`src/rtl/mem_arbiter_if.sv`:
```
// Bundle of the requester-side and memory-side signals around mem_arbiter.
// master: the arbiter's view. slave: the caches' and memory model's view.
interface mem_arbiter_if #(
    parameter int unsigned WORD_SIZE = 32,
    parameter int unsigned LINE_SIZE = 128
);
    // icache refill port
    logic                 i_req;
    logic [WORD_SIZE-1:0] i_addr;
    logic                 i_res;
    logic [WORD_SIZE-1:0] i_res_addr;
    logic [LINE_SIZE-1:0] i_res_data;

    // dcache refill port
    logic                 d_req;
    logic [WORD_SIZE-1:0] d_addr;
    logic                 d_res;
    logic [WORD_SIZE-1:0] d_res_addr;
    logic [LINE_SIZE-1:0] d_res_data;

    // dcache write-back port
    logic                 d_wr;
    logic [WORD_SIZE-1:0] d_wr_addr;
    logic [LINE_SIZE-1:0] d_wr_data;
    logic                 d_wr_done;

    // main-memory port
    logic                 m_req;
    logic                 m_we;
    logic [WORD_SIZE-1:0] m_addr;
    logic [LINE_SIZE-1:0] m_wdata;
    logic                 m_res;
    logic [LINE_SIZE-1:0] m_res_data;

    modport master (
        input  i_req, i_addr,
        output i_res, i_res_addr, i_res_data,
        input  d_req, d_addr,
        output d_res, d_res_addr, d_res_data,
        input  d_wr, d_wr_addr, d_wr_data,
        output d_wr_done,
        output m_req, m_we, m_addr, m_wdata,
        input  m_res, m_res_data
    );

    modport slave (
        output i_req, i_addr,
        input  i_res, i_res_addr, i_res_data,
        output d_req, d_addr,
        input  d_res, d_res_addr, d_res_data,
        output d_wr, d_wr_addr, d_wr_data,
        input  d_wr_done,
        input  m_req, m_we, m_addr, m_wdata,
        output m_res, m_res_data
    );
endinterface

```
`src/rtl/mem_arbiter.sv`:
```
// Main-memory arbiter: serialises icache refills, dcache refills and dcache
// write-backs onto one memory port, one transaction outstanding at a time.
// Writes win; reads round-robin. A watchdog ends a transaction the memory
// never answers, returning a zero line and raising a sticky error.
module mem_arbiter #(
    parameter int unsigned WORD_SIZE = 32,
    parameter int unsigned LINE_SIZE = 128,
    parameter int unsigned TIMEOUT   = 255
) (
    input  logic          clk,
    input  logic          rst,
    mem_arbiter_if.master bus,
    output logic          busy,
    output logic          mem_err
);

    localparam int unsigned OFF_W = $clog2(LINE_SIZE / 8);
    localparam int unsigned CNT_W = (TIMEOUT < 2) ? 1 : $clog2(TIMEOUT + 1);
    localparam logic [WORD_SIZE-1:0] ALIGN_MASK = {WORD_SIZE{1'b1}} << OFF_W;
    localparam logic [CNT_W-1:0]     CNT_MAX    = CNT_W'(TIMEOUT);

    // last_read encoding: which read requester was granted most recently
    localparam logic LAST_I = 1'b0;
    localparam logic LAST_D = 1'b1;

    typedef enum logic [1:0] {
        ST_IDLE,
        ST_ISSUE,
        ST_WAIT,
        ST_RESP
    } state_t;

    typedef enum logic [1:0] {
        OWN_I,
        OWN_D,
        OWN_W
    } owner_t;

    state_t           state;
    owner_t           owner;
    logic             last_read;
    logic [CNT_W-1:0] wd_cnt;

    logic                 grant_w_c;
    logic                 grant_i_c;
    logic                 grant_d_c;
    logic                 wd_expired_c;
    logic [LINE_SIZE-1:0] resp_line_c;

    // Grant selection from the requests seen this cycle: write first, then
    // the read requester that was not served last.
    always_comb begin
        grant_w_c = 1'b0;
        grant_i_c = 1'b0;
        grant_d_c = 1'b0;
        if (bus.d_wr) begin
            grant_w_c = 1'b1;
        end else if (bus.i_req && bus.d_req) begin
            if (last_read == LAST_D) begin
                grant_i_c = 1'b1;
            end else begin
                grant_d_c = 1'b1;
            end
        end else if (bus.i_req) begin
            grant_i_c = 1'b1;
        end else if (bus.d_req) begin
            grant_d_c = 1'b1;
        end
    end

    // Line handed back to the owner: memory data, or zeros on a watchdog expiry.
    always_comb begin
        wd_expired_c = (wd_cnt == CNT_MAX);
        resp_line_c  = bus.m_res ? bus.m_res_data : '0;
    end

    // Transaction FSM; every output is a register written here.
    always_ff @(posedge clk or negedge rst) begin
        if (!rst) begin
            state          <= ST_IDLE;
            owner          <= OWN_I;
            last_read      <= LAST_D;
            wd_cnt         <= '0;
            busy           <= 1'b0;
            mem_err        <= 1'b0;
            bus.m_req      <= 1'b0;
            bus.m_we       <= 1'b0;
            bus.m_addr     <= '0;
            bus.m_wdata    <= '0;
            bus.i_res      <= 1'b0;
            bus.i_res_addr <= '0;
            bus.i_res_data <= '0;
            bus.d_res      <= 1'b0;
            bus.d_res_addr <= '0;
            bus.d_res_data <= '0;
            bus.d_wr_done  <= 1'b0;
        end else begin
            case (state)
                ST_IDLE: begin
                    // m_addr doubles as the latched transaction address
                    if (grant_w_c) begin
                        owner       <= OWN_W;
                        bus.m_we    <= 1'b1;
                        bus.m_addr  <= bus.d_wr_addr & ALIGN_MASK;
                        bus.m_wdata <= bus.d_wr_data;
                    end else if (grant_i_c) begin
                        owner       <= OWN_I;
                        last_read   <= LAST_I;
                        bus.m_we    <= 1'b0;
                        bus.m_addr  <= bus.i_addr & ALIGN_MASK;
                        bus.m_wdata <= '0;
                    end else if (grant_d_c) begin
                        owner       <= OWN_D;
                        last_read   <= LAST_D;
                        bus.m_we    <= 1'b0;
                        bus.m_addr  <= bus.d_addr & ALIGN_MASK;
                        bus.m_wdata <= '0;
                    end
                    if (grant_w_c || grant_i_c || grant_d_c) begin
                        bus.m_req <= 1'b1;
                        busy      <= 1'b1;
                        state     <= ST_ISSUE;
                    end
                end

                ST_ISSUE: begin
                    bus.m_req <= 1'b0;
                    bus.m_we  <= 1'b0;
                    wd_cnt    <= '0;
                    state     <= ST_WAIT;
                end

                ST_WAIT: begin
                    if (bus.m_res || wd_expired_c) begin
                        if (!bus.m_res) begin
                            mem_err <= 1'b1;
                        end
                        case (owner)
                            OWN_I: begin
                                bus.i_res      <= 1'b1;
                                bus.i_res_addr <= bus.m_addr;
                                bus.i_res_data <= resp_line_c;
                            end
                            OWN_D: begin
                                bus.d_res      <= 1'b1;
                                bus.d_res_addr <= bus.m_addr;
                                bus.d_res_data <= resp_line_c;
                            end
                            OWN_W: begin
                                bus.d_wr_done <= 1'b1;
                            end
                            default: begin
                            end
                        endcase
                        state <= ST_RESP;
                    end else begin
                        wd_cnt <= wd_cnt + CNT_W'(1);
                    end
                end

                ST_RESP: begin
                    bus.i_res     <= 1'b0;
                    bus.d_res     <= 1'b0;
                    bus.d_wr_done <= 1'b0;
                    busy          <= 1'b0;
                    state         <= ST_IDLE;
                end

                default: begin
                    state <= ST_IDLE;
                end
            endcase
        end
    end

endmodule

```
`src/flat_wrapper.sv`:
```
// flat-port wrapper written by rule: the top's interface ports become plain ports
module mem_arbiter_flat 
#(
    parameter int unsigned WORD_SIZE = 32,
    parameter int unsigned LINE_SIZE = 128,
    parameter int unsigned TIMEOUT   = 255
)
  (clk, rst, busy, mem_err, bus_i_req, bus_i_addr, bus_i_res, bus_i_res_addr, bus_i_res_data, bus_d_req, bus_d_addr, bus_d_res, bus_d_res_addr, bus_d_res_data, bus_d_wr, bus_d_wr_addr, bus_d_wr_data, bus_d_wr_done, bus_m_req, bus_m_we, bus_m_addr, bus_m_wdata, bus_m_res, bus_m_res_data);
  mem_arbiter_if #(.WORD_SIZE(WORD_SIZE), .LINE_SIZE(LINE_SIZE)) bus_i ();
  input  logic clk;
  input  logic rst;
  output logic busy;
  output logic mem_err;
  input wire logic [$bits(bus_i.i_req)-1:0] bus_i_req;
  input wire logic [$bits(bus_i.i_addr)-1:0] bus_i_addr;
  output wire logic [$bits(bus_i.i_res)-1:0] bus_i_res;
  output wire logic [$bits(bus_i.i_res_addr)-1:0] bus_i_res_addr;
  output wire logic [$bits(bus_i.i_res_data)-1:0] bus_i_res_data;
  input wire logic [$bits(bus_i.d_req)-1:0] bus_d_req;
  input wire logic [$bits(bus_i.d_addr)-1:0] bus_d_addr;
  output wire logic [$bits(bus_i.d_res)-1:0] bus_d_res;
  output wire logic [$bits(bus_i.d_res_addr)-1:0] bus_d_res_addr;
  output wire logic [$bits(bus_i.d_res_data)-1:0] bus_d_res_data;
  input wire logic [$bits(bus_i.d_wr)-1:0] bus_d_wr;
  input wire logic [$bits(bus_i.d_wr_addr)-1:0] bus_d_wr_addr;
  input wire logic [$bits(bus_i.d_wr_data)-1:0] bus_d_wr_data;
  output wire logic [$bits(bus_i.d_wr_done)-1:0] bus_d_wr_done;
  output wire logic [$bits(bus_i.m_req)-1:0] bus_m_req;
  output wire logic [$bits(bus_i.m_we)-1:0] bus_m_we;
  output wire logic [$bits(bus_i.m_addr)-1:0] bus_m_addr;
  output wire logic [$bits(bus_i.m_wdata)-1:0] bus_m_wdata;
  input wire logic [$bits(bus_i.m_res)-1:0] bus_m_res;
  input wire logic [$bits(bus_i.m_res_data)-1:0] bus_m_res_data;
  assign bus_i.i_req = bus_i_req;
  assign bus_i.i_addr = bus_i_addr;
  assign bus_i_res = bus_i.i_res;
  assign bus_i_res_addr = bus_i.i_res_addr;
  assign bus_i_res_data = bus_i.i_res_data;
  assign bus_i.d_req = bus_d_req;
  assign bus_i.d_addr = bus_d_addr;
  assign bus_d_res = bus_i.d_res;
  assign bus_d_res_addr = bus_i.d_res_addr;
  assign bus_d_res_data = bus_i.d_res_data;
  assign bus_i.d_wr = bus_d_wr;
  assign bus_i.d_wr_addr = bus_d_wr_addr;
  assign bus_i.d_wr_data = bus_d_wr_data;
  assign bus_d_wr_done = bus_i.d_wr_done;
  assign bus_m_req = bus_i.m_req;
  assign bus_m_we = bus_i.m_we;
  assign bus_m_addr = bus_i.m_addr;
  assign bus_m_wdata = bus_i.m_wdata;
  assign bus_i.m_res = bus_m_res;
  assign bus_i.m_res_data = bus_m_res_data;
  mem_arbiter #(.WORD_SIZE(WORD_SIZE), .LINE_SIZE(LINE_SIZE), .TIMEOUT(TIMEOUT)) u_core (.clk(clk), .rst(rst), .bus(bus_i), .busy(busy), .mem_err(mem_err));
endmodule
```
`config.mk`:
```
export PLATFORM = ihp-sg13g2
export DESIGN_NAME = mem_arbiter_flat
export DESIGN_NICKNAME = d
export VERILOG_FILES = /design/src/rtl/mem_arbiter_if.sv /design/src/rtl/mem_arbiter.sv /design/src/flat_wrapper.sv
export SDC_FILE = /design/constraint.sdc
export NUM_CORES = 1
export LEC_CHECK = 0
export BUFFER_PORTS_ARGS = -buffer_cell sg13g2_buf_2
export CORE_MARGIN = 24
export CORE_UTILIZATION = 30
export DETAILED_ROUTE_END_ITERATION = 12
export GPL_TIMING_DRIVEN = 0
export SYNTH_ARGS = -nofsm -noshare
export SYNTH_HDL_FRONTEND = slang
export SYNTH_SLANG_ARGS = --single-unit
```
`constraint.sdc`:
```
create_clock -name clk -period 1.14 [get_ports clk]
set_input_delay 0.057 -clock clk [delete_from_list [all_inputs] [get_ports clk]]
set_output_delay 0.057 -clock clk [all_outputs]
set_load 0.05 [all_outputs]
```
==> metrics, run 1 <==
status=complete, but fails checks; violated checks=fanout limit, setup timing; FILL cells=6157; H-Tree Depth=4; Metal4 Use GR=0.01194; global route hottest layer=Metal2; CP Data Arrival Time=between 1.5 and 2 ns; drt wl/cell=40.32 um; crit path cell chain=and4_2 > a21oi_2 > or4_1 > buf_8 > buf_16 > buf_16 > buf_1 > buf_16 > buf_16 > buf_16 > a21o_1; worst-path maximum fanout=8; Die Wd=around 390 um; final non-filler cell total=3360; cell count after synthesis=1797; Yosys warnings=1; leakage=between 4000 and 5000 nW; Metal2 GRT Util=0.2635; worst skew pair latency=roughly 0.35 ns; GRT Util Overall=0.1051; Tcrit/Tclk final=1.319; DR pass1 iterations=5; GR Metal3 Demand/Resource=0.1568; RD Place Congestion=0.6501; Max-Cap Viols=0; Register Area=between 20000 and 25000 sq um; first-pass GRT wire length=~180000 um; via density per instance=between 6 and 7; Power Density=~1400 nW/um^2; Distinct cells, synth=28; Avg Inst Size Synth=20.09 sq um; Max Transition Viols Final=0; DRC=0; Max Buffers Root-to-Sink=3; antenna violations before repair=0; Worst VDD drop=about 0.027 V; fraction of layout cells with a size suffix above 1=0.3527; Yosys reg bits=between 400 and 500; ANT nets after route=0; Iter 0 DRT Violations=slightly below 2k; PortBufs=between 800 and 900; largest net degree at the start of global routing=17; die area=about 160000 sq um; Metal3 wire len=around 56000 um; CTS tree=done; setup violators final=roughly 470; Initial Util=0.3029; Post-Synthesis Cell Area=36110 sq um; RSZ-0062 raised after global routing=yes; worst clock skew=0.03352 ns; largest cells by area after synthesis=dfrbpq_1, o21ai_1, a22oi_1; site row count=about 90; worst relative slew slack=0.8216; Metal4 Wirelength=8930 um; most frequent CP cell=buf_16; worst setup margin=-0.3639 ns; crit-path leading delay family=buffers and inverters; clock root buffer=buf_16; n_diodes=0; commonest cells after routing, fill and taps aside=buf_2, dfrbpq_1, dlygate4sd3_1; CTS Buf Count=78; CP endpoint kind=register; pins over their fanout limit=1; element type at the critical path start=register; synth-to-layout area growth=66.95%; worst path bufs/invs=7; FMAX=approximately 0.66 GHz; tap cells=0; CP max stage delay=roughly 0.20 ns; Worst EP required=approximately 1.4 ns; total vias in the final route=between 20k and 25k; transition time of the tightest slew-check pin=0.4474 ns; die height=roughly 400 um; post-synth top area share=0.6622; commonest non-fill, non-tap cell in the layout=buf_2; Metal2 wire length=between 70000 and 80000 um; Critical-path top delay cell=and4_2; Final Core Density=0.5057; nets=~3.7k; IO Pins=845; Final Hold Fails=0; Tmin final=between 1.5 and 2 ns; leading area contributor after synthesis=dfrbpq_1; Remaining Overflow, GRT=0; area of the multi-input gates=9282 sq um; Core Footprint=119200 sq um; Hold WC Path Type=in -> reg; Setup CP Type=reg -> reg; # clock sinks=488; clk slew on worst S/H paths=~0.03 ns; dpl cells=2836; vias in the first global route=20.42k; final WL=135500 um; DP HPWL=99320 um; register area share after synthesis=0.6622
==> report_power, final <==
group	internal, mW	switching, mW
registers	33.3	2.87
logic	11.5	20.8
clock network	10.3	5.35
total	55.1	29.0
==> cell families (layout without fill, tap and decap cells) <==
family,count (synthesis),after routing,share of synthesized area
AO/OA/AOI/OAI,623,623,0.1797
flip-flops,488,488,0.6622
buffers and inverters,438,1990,0.08213
AND/OR/NAND/NOR,191,191,0.04755
multiplexers,56,56,0.02815
other,1,12,0.0002010
==> flip-flops by register name, indices dropped and copies added (netlist names) <==
signal,cells
u_core.bus.d_res,1
u_core.bus.d_res_addr,28
u_core.bus.d_res_data,128
u_core.bus.d_wr_done,1
u_core.bus.i_res,1
u_core.bus.i_res_addr,28
u_core.bus.i_res_data,128
u_core.bus.m_addr,28
u_core.bus.m_req,1
u_core.bus.m_wdata,128
u_core.bus.m_we,1
u_core.busy,1
u_core.last_read,1
u_core.mem_err,1
u_core.owner,2
u_core.state,2
u_core.wd_cnt,8
==> worst reg2reg max path, stage delays in order (launching register included) <==
cell and delay, ns:
dfrbpq_2 0.18, and4_2 0.20, a21oi_2 0.08, or4_1 0.19
buf_8 0.10, buf_16 0.07, buf_16 0.08, buf_1 0.12
buf_16 0.09, buf_16 0.07, buf_16 0.07, a21o_1 0.11
==> per-layer routing <==
metal | up-vias | share of wire
Metal1 | 9575 | -
Metal2 | 10050 | 0.52
Metal3 | 951 | 0.41
Metal4 | 4 | 0.066
Metal5 | - | 0.00025
==> cell usage after synthesis (all sizes together) <==
| cell | instances |
|---|---|
| a22oi | 188 |
| and4 | 2 |
| nor2 | 9 |
| or2 | 2 |
| o21ai | 263 |
| tielo | 1 |
| dfrbpq | 488 |
| inv | 292 |
| a221oi | 4 |
| nand2 | 22 |
| nand3 | 2 |
| nor4 | 3 |
| nor3 | 3 |
| and2 | 134 |
| mux2 | 56 |
| a21o | 131 |
| nor2b | 5 |
| and3 | 1 |
| nand2b | 6 |
| nand3b | 1 |
| buf | 146 |
| a21oi | 37 |
| or4 | 1 |
==> through the flow <==
stage / area [sq um] / setup slack (ns) / TNS, ns / hold slack, ns / power, mW
after floorplan: 36190 / -0.06679 / -8.286 / 0.1540 / 52.70
after global placement: 43610 / -5.443 / -2590.83 / 0.2388 / 63.13
after detailed placement: 45140 / -0.8840 / -304.74 / 0.2382 / 63.54
after CTS: 56160 / -0.3987 / -101.82 / 0.004282 / 80.90
after global routing: 60280 / -0.4308 / -139.66 / 0.04114 / 86.90
final: 60280 / -0.3639 / -82.16 / 0.2555 / 84.12
==> path summary, 6_finish.rpt <==
check                                           startpoint                         end  slack, ns  cells past startpoint
worst max-delay path                      u_core.wd_cnt[5]  u_core.bus.i_res_data[120]      -0.36                     11
worst min-delay path                             bus_m_res    u_core.bus.i_res_data[0]       0.26                      7
worst max register to register            u_core.wd_cnt[5]  u_core.bus.i_res_data[120]      -0.36                     11
worst min register to register  u_core.bus.d_res_data[101]  u_core.bus.d_res_data[101]       0.29                      2
max in group asynchronous                              rst       u_core.bus.m_wdata[7]      -0.25                      6
min in group asynchronous                              rst      u_core.bus.m_wdata[52]       0.37                      3
==> repair_timing <==
item | 4_1_cts | 5_1_grt
resized for setup | 225 | 355
pin swaps | 36 | 143
setup buffers | 29 | 76
endpoints found under the hold margin | 417 | 21
setup endpoints to repair | 490 | 490
hold buffers | 345 | 4
==> layout make-up <==
| class | count | share of cell area |
|---|---|---|
| inverters | 292 | 0.02637 |
| flip-flops and latches | 488 | 0.3969 |
| multi-input cells | 870 | 0.1540 |
| clock buffers | 81 | 0.06095 |
| repair buffers | 1480 | 0.3130 |
| tie cells | 12 | 0.001445 |
| plain buffers | 137 | 0.04738 |
No activity file was read; power rests on OpenSTA's default activity.
==> run 2: changes to the inputs <==
--- a/config.mk
+++ b/config.mk
@@ -10,6 +10,7 @@
 export CORE_UTILIZATION = 30
 export DETAILED_ROUTE_END_ITERATION = 12
 export GPL_TIMING_DRIVEN = 0
+export MAX_ROUTING_LAYER = Metal4
 export SYNTH_ARGS = -nofsm -noshare
 export SYNTH_HDL_FRONTEND = slang
 export SYNTH_SLANG_ARGS = --single-unit
==> run 2 against run 1 <==
  * The flow still finishes with violations (fanout limit, setup timing)
  * Wire length decreased by 0.41%
  * Total power down 0.36%
  * Clock-buffer cell count stayed put
  * Register-to-register slack hardly changed
  * Via count down 0.75%
  * Final cell count decreased by 0.12%
  * Non-clock buffer count fell by 4
  * First-iteration DRC count shrank 0.87%
  * Clock skew rose by 0.0017 ns
  * Sequential power barely moved
  * Clock power is essentially flat
  * Flip-flop and latch count is the same
  * Critical path type unchanged
  * Critical endpoint is now u_core.bus.i_res_data[121]
==> metrics, run 2 (synthesis results as in run 1) <==
status=complete, but fails checks; violated checks=fanout limit, setup timing; commonest cells after routing, fill and taps aside=buf_2, dfrbpq_1, dlygate4sd3_1; final non-filler cell total=3356 (-0.12%); worst relative slew slack=0.8457 (+0.02415); worst skew pair latency=0.35 ns (about the same); largest net degree at the start of global routing=17 (unchanged); Pwr Total=83.82 mW (-0.36%); DRC=0 (unchanged); pins over their fanout limit=1 (unchanged); WHS Endpoint=u_core.bus.i_res_data[0]; FILL cells=6174 (+0.28%); Max Buffers Root-to-Sink=3 (unchanged); crit-path leading delay family=buffers and inverters; CTS Buf Count=78 (unchanged); nets=3713 (-0.11%); Max Transition Viols Final=0 (unchanged); GRT Util Overall=0.1450 (+0.03989); first-pass GRT wire length=180900 um (+0.25%); Die Wd=394.9 um (unchanged); worst reg2reg setup slack=-0.35 ns (about the same); Levels on crit path=11 (unchanged); DR pass1 iterations=7 (+2); CP Data Arrival Time=1.72 ns (about the same); largest registers=u_core.bus.d_res_data (128), u_core.bus.i_res_data (128), u_core.bus.m_wdata (128); element type at the critical path start=register; H-Tree Depth=4 (unchanged); Worst EP required=1.37 ns (about the same); CP endpoint kind=register; RD Place Congestion=0.8208 (+26%); IO Pins=845 (unchanged); Placed Area=45140 sq um (unchanged); Max-Cap Viols=0 (unchanged); vias in the first global route=20.51k (+0.44%); Min-Delay Path Depth=7 (unchanged); drt wl/cell=40.20 um (-0.29%); RSZ-0062 raised after global routing=yes; tap cells=0 (unchanged); leakage=4400 nW (+0.49%); R2R cell count=11 (unchanged); r2r startpoint=u_core.wd_cnt[5]; worst-path maximum fanout=8 (unchanged); worst setup margin=-0.3537 ns (+0.01019 ns); design area=59770 sq um (-0.84%); Hold WC Path Type=in -> reg; Tcrit/Tclk final=1.310 (-0.008939); antenna violations before repair=0 (unchanged); crit path cell chain=and4_2 > a21oi_2 > or4_1 > buf_8 > buf_16 > buf_16 > buf_1 > buf_16 > buf_16 > buf_16 > a21o_1; die area=156000 sq um (unchanged); Final Core Density=0.5014 (-0.004247); transition time of the tightest slew-check pin=0.3869 ns (-0.06056 ns); die height=394.9 um (unchanged); Final Hold Fails=0 (unchanged); n_diodes=0 (unchanged); Critical-path top delay cell=and4_2; FMAX=0.6695 GHz (+0.68%); Worst VDD drop=0.02178 V (-19%); via density per instance=6.087 (-0.63%); CP max stage delay=0.20 ns (about the same); final WL=134900 um (-0.41%); worst path bufs/invs=7 (unchanged); clk slew on worst S/H paths=0.03 ns (about the same); Tmin final=1.494 ns (-0.01019 ns); dpl cells=2836 (unchanged); clock root buffer=buf_16; setup violators final=456 (-3.6%); total vias in the final route=20.43k (-0.75%); CTS tree=done; commonest non-fill, non-tap cell in the layout=buf_2; # clock sinks=488 (unchanged); ANT nets after route=0 (unchanged); worst clock skew=0.03524 ns (+0.001722 ns); HP Start=bus_m_res; Initial Util=0.3029 (unchanged); DP HPWL=99320 um (unchanged); Core Footprint=119200 sq um (unchanged); Setup CP Type=reg -> reg; most frequent CP cell=buf_16; fraction of layout cells with a size suffix above 1=0.3522 (-0.0004736); PortBufs=818 (unchanged); worst reg2reg endpoint=u_core.bus.i_res_data[121]; site row count=91 (unchanged); synth-to-layout area growth=65.55%; Power Density=1402 nW/um^2 (+0.49%); Iter 0 DRT Violations=1943 (-0.87%); Remaining Overflow, GRT=0 (unchanged)
## run 2: cell types whose count changed in the layout (fill, tap and decap cells not counted)
| cell | before | now |
|---|---|---|
| buf_16 | 187 | 173 |
| buf_1 | 190 | 191 |
| a21oi_1 | 33 | 31 |
| a21oi_2 | 4 | 6 |
| buf_8 | 57 | 59 |
| buf_2 | 880 | 887 |
## run 2: worst max path at each step
stage,end,slack [ns],from
final,u_core.bus.i_res_data[121],-0.35,u_core.wd_cnt[5]
after floorplan,u_core.bus.i_res_addr[30],-0.07,u_core.wd_cnt[7]
after global routing,u_core.bus.d_res_data[41],-0.43,u_core.wd_cnt[5]
after global placement,u_core.bus.m_wdata[110],-5.44,rst
after detailed placement,u_core.bus.i_res_data[52],-0.88,u_core.wd_cnt[7]
after CTS,u_core.bus.i_res_data[35],-0.40,u_core.wd_cnt[7]
## run 2: repair_timing
item / CTS / global route
pin swaps: 36 / 106
hold buffers: 345 / 4
hold endpoints to repair: 417 / 22
resized for setup: 225 / 318
setup buffers: 29 / 71
endpoints found under the setup margin: 490 / 488
## run 2: worst reg2reg max path: stages, from the launching register on
cell	delay (ns)
dfrbpq_2	0.18
and4_2	0.20
a21oi_2	0.08
or4_1	0.19
buf_8	0.09
buf_16	0.07
buf_16	0.08
buf_1	0.11
buf_16	0.09
buf_16	0.07
buf_16	0.07
a21o_1	0.11
## run 2: stage by stage
step	hold slack (ns)	setup slack [ns]	setup TNS [ns]
after floorplan	0.1540	-0.06679	-8.286
after global placement	0.2388	-5.443	-2590.83
after detailed placement	0.2382	-0.8840	-304.74
after CTS	0.004282	-0.3987	-101.82
after global routing	0.01786	-0.4324	-132.76
final	0.2472	-0.3537	-76.28
## run 2: area by class of cell
type / instances / area (sq um) / share of cell area
buffer: 137 / 2685 / 0.04492
clock buffer: 81 / 3674 / 0.06147
sequential: 488 / 23920 / 0.4003
multi-input combinational: 870 / 9293 / 0.1555
inverter: 292 / 1589 / 0.02659
timing repair buffer: 1476 / 18520 / 0.3098
tie: 12 / 87.09 / 0.001457
## run 2: where the power goes
| part | switching (mW) | internal, mW | total (mW) |
|---|---|---|---|
| clock network | 5.36 | 10.3 | 15.7 |
| logic | 20.7 | 11.3 | 32.0 |
| registers | 2.86 | 33.3 | 36.1 |
| total | 28.9 | 54.9 | 83.8 |
## run 2: metal layers
layer   vias to the layer above  GRT usage  share of wire  wire length, um
Metal1                     9565          -              -                -
Metal5                        -          -              0                0
Metal2                     9919     0.2628           0.52            69930
Metal4                        0    0.01215          0.069             9371
Metal3                      944     0.1571           0.41            55610
